===== src/rtl/ram_lsu.sv =====
// Load/store unit between an RV32I-style core request port and a single-port word RAM.
// Every store is a read-modify-write; faults are reported without touching the RAM.
module ram_lsu #(
  parameter int dataW       = 32,
  parameter int RAMAddrSize = 8
) (
  input  logic                   clock,
  input  logic                   reset,
  input  logic                   req_valid,
  output logic                   req_ready,
  input  logic                   req_write,
  input  logic [2:0]             req_funct3,
  input  logic [31:0]            req_addr,
  input  logic [dataW-1:0]       req_wdata,
  output logic                   resp_valid,
  output logic [dataW-1:0]       resp_rdata,
  output logic                   resp_fault,
  output logic [RAMAddrSize-1:0] RAMAddr,
  output logic [dataW-1:0]       DataIn,
  output logic                   RAMWriteControl,
  input  logic [dataW-1:0]       RAMOut
);

  typedef enum logic [1:0] {IDLE, RD, WR, RESP} state_t;

  state_t           state, state_next;
  logic             accept;
  logic             req_fault;
  logic             write_q;
  logic [2:0]       funct3_q;
  logic [1:0]       lane_q;
  logic [dataW-1:0] wdata_q;

  // Replace the addressed byte/halfword (or the whole word) of the RAM word with store data.
  function automatic logic [31:0] merge_store(input logic [31:0] word, input logic [31:0] wdata,
                                              input logic [2:0] funct3, input logic [1:0] lane);
    logic [31:0] m;
    m = word;
    case (funct3[1:0])
      2'b00:   m[{lane, 3'b000} +: 8]       = wdata[7:0];
      2'b01:   m[{lane[1], 4'b0000} +: 16] = wdata[15:0];
      default: m = wdata;
    endcase
    return m;
  endfunction

  function automatic logic [31:0] extract_load(input logic [31:0] word, input logic [2:0] funct3,
                                               input logic [1:0] lane);
    logic [7:0]  b;
    logic [15:0] h;
    logic [31:0] r;
    b = word[{lane, 3'b000} +: 8];
    h = word[{lane[1], 4'b0000} +: 16];
    case (funct3)
      3'b000:  r = {{24{b[7]}}, b};
      3'b001:  r = {{16{h[15]}}, h};
      3'b100:  r = {24'h0, b};
      3'b101:  r = {16'h0, h};
      default: r = word;
    endcase
    return r;
  endfunction

  // Legality of the incoming request, evaluated in IDLE only.
  always_comb begin
    req_fault = 1'b0;
    case (req_funct3)
      3'b000:  req_fault = 1'b0;
      3'b001:  req_fault = req_addr[0];
      3'b010:  req_fault = |req_addr[1:0];
      3'b100:  req_fault = req_write;
      3'b101:  req_fault = req_write | req_addr[0];
      default: req_fault = 1'b1;
    endcase
    if (|(req_addr >> RAMAddrSize)) req_fault = 1'b1;
  end

  always_comb begin
    state_next      = state;
    req_ready       = 1'b0;
    resp_valid      = 1'b0;
    RAMWriteControl = 1'b0;
    case (state)
      IDLE: begin
        req_ready = 1'b1;
        if (req_valid) state_next = req_fault ? RESP : RD;
      end
      RD:      state_next = write_q ? WR : RESP;
      WR: begin
        RAMWriteControl = 1'b1;
        state_next      = RESP;
      end
      default: begin
        resp_valid = 1'b1;
        state_next = IDLE;
      end
    endcase
  end

  assign accept = (state == IDLE) && req_valid;

  // RAMAddr is loaded at acceptance so the RAM read word is already valid throughout RD.
  always_ff @(posedge clock or posedge reset) begin
    if (reset) begin
      state      <= IDLE;
      write_q    <= 1'b0;
      resp_rdata <= '0;
      resp_fault <= 1'b0;
      RAMAddr    <= '0;
      DataIn     <= '0;
    end else begin
      state <= state_next;
      if (accept) begin
        write_q    <= req_write;
        resp_fault <= req_fault;
        resp_rdata <= '0;
        if (!req_fault) RAMAddr <= {req_addr[RAMAddrSize-1:2], 2'b00};
      end
      // RD exit: the RAM word is captured straight into the merged store word or the load result.
      if (state == RD) begin
        if (write_q) DataIn     <= merge_store(RAMOut, wdata_q, funct3_q, lane_q);
        else         resp_rdata <= extract_load(RAMOut, funct3_q, lane_q);
      end
    end
  end

  always_ff @(posedge clock) begin
    if (accept) begin
      funct3_q <= req_funct3;
      lane_q   <= req_addr[1:0];
      wdata_q  <= req_wdata;
    end
  end

endmodule


===== config.mk =====
export PLATFORM = ihp-sg13g2
export DESIGN_NAME = ram_lsu
export DESIGN_NICKNAME = d
export VERILOG_FILES = /design/src/rtl/ram_lsu.sv
export SDC_FILE = /design/constraint.sdc
export NUM_CORES = 1
export LEC_CHECK = 0
export BUFFER_PORTS_ARGS = -buffer_cell sg13g2_buf_2
export CAP_MARGIN = 40
export CORE_MARGIN = 24
export CORE_UTILIZATION = 30
export CTS_CLUSTER_DIAMETER = 200
export DETAILED_ROUTE_END_ITERATION = 12
export PLACE_DENSITY = 0.47
export SYNTH_ARGS = -nofsm -noshare
export SYNTH_HDL_FRONTEND = slang
export SYNTH_SLANG_ARGS = --single-unit

===== constraint.sdc =====
create_clock -name clock -period 1.9 [get_ports clock]
set_input_delay 0.285 -clock clock [delete_from_list [all_inputs] [get_ports clock]]
set_output_delay 0.285 -clock clock [all_outputs]
set_load 0.02 [all_outputs]

==> results of run 1 <==
## layer usage
metal	GRT usage, %	wire length, µm
Metal2	16.88	14050
Metal3	11.85	12940
Metal4	0	620
Metal5	0	14
## cell type report
type,instances,area share (%)
flip-flops and latches,111,44.55
multi-input cells,296,29.15
repair buffers,233,16.77
clock buffers,17,6.139
tie cells,39,2.319
inverters,22,1.040
clock inverters,1,0.04459
## state kept, by name (all words and copies together) (netlist names)
signal and count:
write_q 1, resp_rdata 32, lane_q 2, funct3_q 3, resp_fault 1, state 2, wdata_q 32, DataIn 32
RAMAddr 6
## final timing paths
path | to | slack, ps | cells past startpoint
worst min-delay path | wdata_q[28] | 170 | 2
min in group asynchronous | resp_rdata[3] | 310 | 2
max in group asynchronous | DataIn[21] | 1070 | 5
worst max register to register | DataIn[14] | 540 | 6
worst min register to register | resp_rdata[1] | 280 | 2
worst max-delay path | DataIn[14] | 540 | 6
## cells in the mapped netlist, types with 3 or more instances
master    number
dfrbpq_1     111
a22oi_1       64
mux2_1        59
nand2_1       55
a221oi_1      25
inv_1         20
a21oi_1       15
o21ai_1       15
nand2_2       12
buf_2         10
buf_4         10
buf_1          9
a21o_1         8
buf_8          7
nor4_1         6
a21oi_2        5
and2_1         4
nor2_1         4
nor2_2         3
nor2b_1        3
## metrics by stage
stage	instance area, µm²	power (mW)	hold slack, ps	cells	utilization (%)
final	12210	10.10	173.9	719	39.11
after global routing	12210	10.62	144.9	719	39.11
after CTS	12210	10.19	147.0	719	39.11
after detailed placement	11450	8.247	278.3	701	36.69
after global placement	11450	8.199	278.7	701	36.69
after floorplan	9963	7.148	299.6	506	-
## power groups by stage
stage               Combinational, mW  Clock, mW  Sequential [mW]
finish                           3.02       1.93             5.15
global route                     3.30       2.06             5.26
CTS                              3.05       1.96             5.18
detailed placement               3.04          0             5.21
global placement                 3.01          0             5.19
floorplan                        1.87          0             5.28
## cell families (layout without fill, tap and decap cells)
group / Yosys count / after routing
simple gates: 103 / 103
compound gates: 132 / 132
mux: 61 / 61
flops: 111 / 111
buf+inv: 60 / 273
other cells: 2 / 39
==> flow_summary.toml, run 1 <==
[logic_synthesis]
syn-instance-count = 469
synthTopCellsByArea = "dfrbpq_1 (56%), mux2_1 (11%), a22oi_1 (7.2%), nand2_1 (4.1%), a221oi_1 (3.7%)"
synth_top_area_share_pct = 56.11
yosysTopAreaCell = "dfrbpq_1"
synthSimpleGateAreaFrac_pct = 9.529
synth_cell_types = 38
synth_xor_area_share_pct = 0
synth-seq-area-share_pct = 56.11
synth_mux_area_share_pct = 11.64
syn_area_um2 = 9694
ys.flop_type = "dfrbpq_1"
synth_comb_area_leader = "compound AO/OA/AOI/OAI gates"
synth-compound-area-share_pct = 15.51
ys_seq_elements = 111
yosysWarnings = 1
syn_area_per_cell_um2 = 20.67

[min_path]
holdCritStartpoint = "req_wdata[28]"
hp-class = "input pin to flip-flop"

[worst_setup_path]
slowest_delay_ps = 350
cp-startpoint = "lane_q[1]"
path_max_fanout = 8
critPathLaunchType = "flip-flop"
path_class = "flip-flop to flip-flop"
r2r_start = "lane_q[1]"
worstPathArrival_ps = 1550
crit_chain = "buf_1 > nor4_2 > buf_2 > nand2_1 > a21oi_1 > a21o_1"
end_kind = "flip-flop"
worst_ep_required_time_ps = 2090
crit_family = "simple AND/OR/NAND/NOR gates"
critPathSlowestCell = "nor4_2"
path_buf_inv = 2

[timing]
worst_pin_slew_ps = 424.2
fin_crit_ps = 1360
period_share_pct = 71.60
finalClockSkew_ps = 3.935
slew_viol_final = 0
tns_ps = 0
rsz0062_at_grt = "no"
drv_fanout = 1
slew_headroom_pct = 83.08
timing.final.ws_setup_ps = 539.6
finalHoldViolations = 0
fmax_ghz = 0.7351
finalSetupViolCount = 0

[layout]
multi_input_area_um2 = 3558
fillers = 1962
antennaDiodeCount = 0
drive_above_1_share_pct = 31.71
final_cell_mix = "buf_2 (179), dfrbpq_1 (111), a22oi_1 (64), mux2_1 (59), nand2_1 (55)"
seq_area_um2 = 5438
syn_to_final_growth_pct = 25.92
final_common_cell = "buf_2"
finalNetCount = 823

[place]
port_buffers = 176
hpwlAfterDp_um = 23000
pre_cts_ws_ps = 525.8
routabilityCongestion = 0.5879

[clock_tree]
cts_resized = 0
root_buffer = "buf_8"
cts_hold_buf = 0
cts_made_buffers = 17
cts_setup_buffers = 0
clock_path_buffers = 2
cts.sinks = 111
htree_levels = 4
cts_tree = "built"
insertion_delay_ps = 300
clk_pin_slew_ps = 30

[die]
taps = 0
dieArea_um2 = 51870
fp.dieH_um = 227.8
floorplan.initialDensity_pct = 31.06
rows = 46
io_pins = 179
dieWidth_um = 227.8
coreArea_um2 = 31210

[power]
switching_share_pct = 28.70
p_per_area_nw_per_um2 = 827.6
peakVddDrop_v = 0.01552
power_frac_seq_pct = 51.0
power.share.clock_pct = 19.1
p_int_mw = 7.202
combPwrFrac_pct = 29.9
leakage_nw = 1263
power.switching_mw = 2.900

[drt]
first_pass_iters = 4
post_drt_via_cell_ratio = 6.195
drt_iter0_drc = 190
drc_errors = 0
antenna_left = 0
vias = 4454
wl_per_cell_um = 38.42
routed_wl_um = 27620

[global_route]
antenna_found_initial = 0
grt_pass1_wl_um = 39000
grt_pass1_vias = 4823
grt_usage_pct = 7.056
overflow = 0
grt_max_degree = 17

[status]
violations = "fanout limit"
status = "finished with violations"

[run]
maxCapViolCount = 0
(Power assumes the default switching activity.)
==> run 2: changes to the inputs <==
Settings changed: PLACE_DENSITY 0.47 to 0.49.
Clock period 1.9 ns to 1.1 ns, I/O delays scaled along.
==> run 2 against run 1 <==
Compared with the run above:
- die area did not move
- register-to-register slack worse by 500 ps
- design area is 4.2% higher
- clock power grew 81%
- routed wire length is 2.1% higher
- the run still ends with fanout limit unresolved
- sequential share of layout area is 1.7 points lower
- via count rose by 2.8%
==> flow_summary.toml, run 2 (synthesized netlist as in run 1, its figures left out) <==
[drt]
post_drt_via_cell_ratio = 6.010
first_pass_iters = 4
antenna_left = 0
wl_per_cell_um = 37.01
routed_wl_um = 28200
drt_iter0_drc = 247
drc_errors = 0
vias = 4580

[die]
fp.dieH_um = 227.8
taps = 0
dieWidth_um = 227.8
floorplan.initialDensity_pct = 31.06
coreArea_um2 = 31210
rows = 46
dieArea_um2 = 51870
io_pins = 179

[global_route]
grt_pass1_wl_um = 39640
grt_pass1_vias = 4879
grt_max_degree = 17
grt_usage_pct = 7.185
antenna_found_initial = 0
overflow = 0

[clock_tree]
cts.sinks = 111
insertion_delay_ps = 300
root_buffer = "buf_8"
htree_levels = 4
clock_path_buffers = 2
cts_tree = "built"
cts_made_buffers = 17
cts_hold_buf = 0
clk_pin_slew_ps = 30

[status]
status = "finished with violations"
violations = "fanout limit"

[timing]
slew_headroom_pct = 90.48
worst_pin_slew_ps = 238.6
tns_ps = 0
fmax_ghz = 0.9391
timing.hold.ws_ps = 57.84
finalSetupViolCount = 0
finalClockSkew_ps = 6.940
timing.final.ws_setup_ps = 35.12
slew_viol_final = 0
drv_fanout = 1
finalHoldViolations = 0
period_share_pct = 96.81
fin_crit_ps = 1065
rsz0062_at_grt = "yes"

[place]
place_inst = 727
dpl_cell_area_um2 = 11760
pre_cts_ws_ps = -41.34
hpwlAfterDp_um = 23550
routabilityCongestion = 0.6130
port_buffers = 176

[layout]
final_cell_mix = "buf_2 (198), dfrbpq_1 (108), a22oi_1 (64), buf_1 (61), mux2_1 (59)"
final_common_cell = "buf_2"
antennaDiodeCount = 0
fin_util_pct = 40.74
fin_area_um2 = 12720
syn_to_final_growth_pct = 31.18
top_regs = "DataIn (32), resp_rdata (32), wdata_q (32)"
multi_input_area_um2 = 3573
finalNetCount = 852
drive_above_1_share_pct = 35.30
fillers = 1919
finalNonFillerCells = 762
seq_area_um2 = 5443

[power]
peakVddDrop_v = 0.01390
leakage_nw = 1243
p_per_area_nw_per_um2 = 1417
power_mw = 18.02

[worst_setup_path]
path_class = "flip-flop to flip-flop"
critPathLaunchType = "flip-flop"
worst_ep_required_time_ps = 1290
r2r_slack_ps = 40
path_max_fanout = 6
worstPathArrival_ps = 1250
end_kind = "flip-flop"

[run]
maxCapViolCount = 0

[min_path]
hp-class = "input pin to flip-flop"
-- run 2: worst paths after layout --
kind,end,cells after the start,start
worst max-delay path,resp_rdata[27],6,lane_q[0]
worst min-delay path,wdata_q[29],2,req_wdata[29]
worst max register to register,resp_rdata[27],6,lane_q[0]
worst min register to register,resp_rdata[6],2,resp_rdata[6]
max in group asynchronous,resp_rdata[10],3,reset
min in group asynchronous,resp_rdata[16],2,reset
-- run 2: per-layer routing --
layer | global-route usage [%] | vias up | share of wire (%) | wire length (µm)
Metal5 | 0 | - | 0 | 0
Metal4 | 0.3644 | 0 | 3.3 | 933
Metal3 | 12.13 | 128 | 48 | 13420
Metal2 | 16.74 | 2109 | 49 | 13850
Metal1 | - | 2343 | - | -
-- run 2: cell type report --
cell class | instances | share of cell area (%)
Multi-Input combinational cell | 296 | 28.09
Timing Repair Buffer | 262 | 19.10
Inverter | 22 | 1.042
Clock inverter | 1 | 0.04280
Sequential cell | 111 | 42.80
Tie cell | 39 | 2.226
Clock buffer | 31 | 6.691
-- run 2: timing repair --
item | CTS | global route
pin swaps | 0 | 3
endpoints found under the setup margin | 6 | 49
setup buffers | 0 | 3
gates resized for setup | 3 | 17
-- run 2: critical path, stage by stage (launching register included) --
cell and delay [ps]:
dfrbpq_2 200, mux4_1 220, nor2b_2 130, a21oi_2 40, or3_2 210, buf_4 120, nand2_2 30
-- run 2: power breakdown --
part           internal [mW]  switching [mW]
sequential              7.96           0.895
clock                   2.32            1.17
combinational           2.61            3.05
total                   12.9            5.12
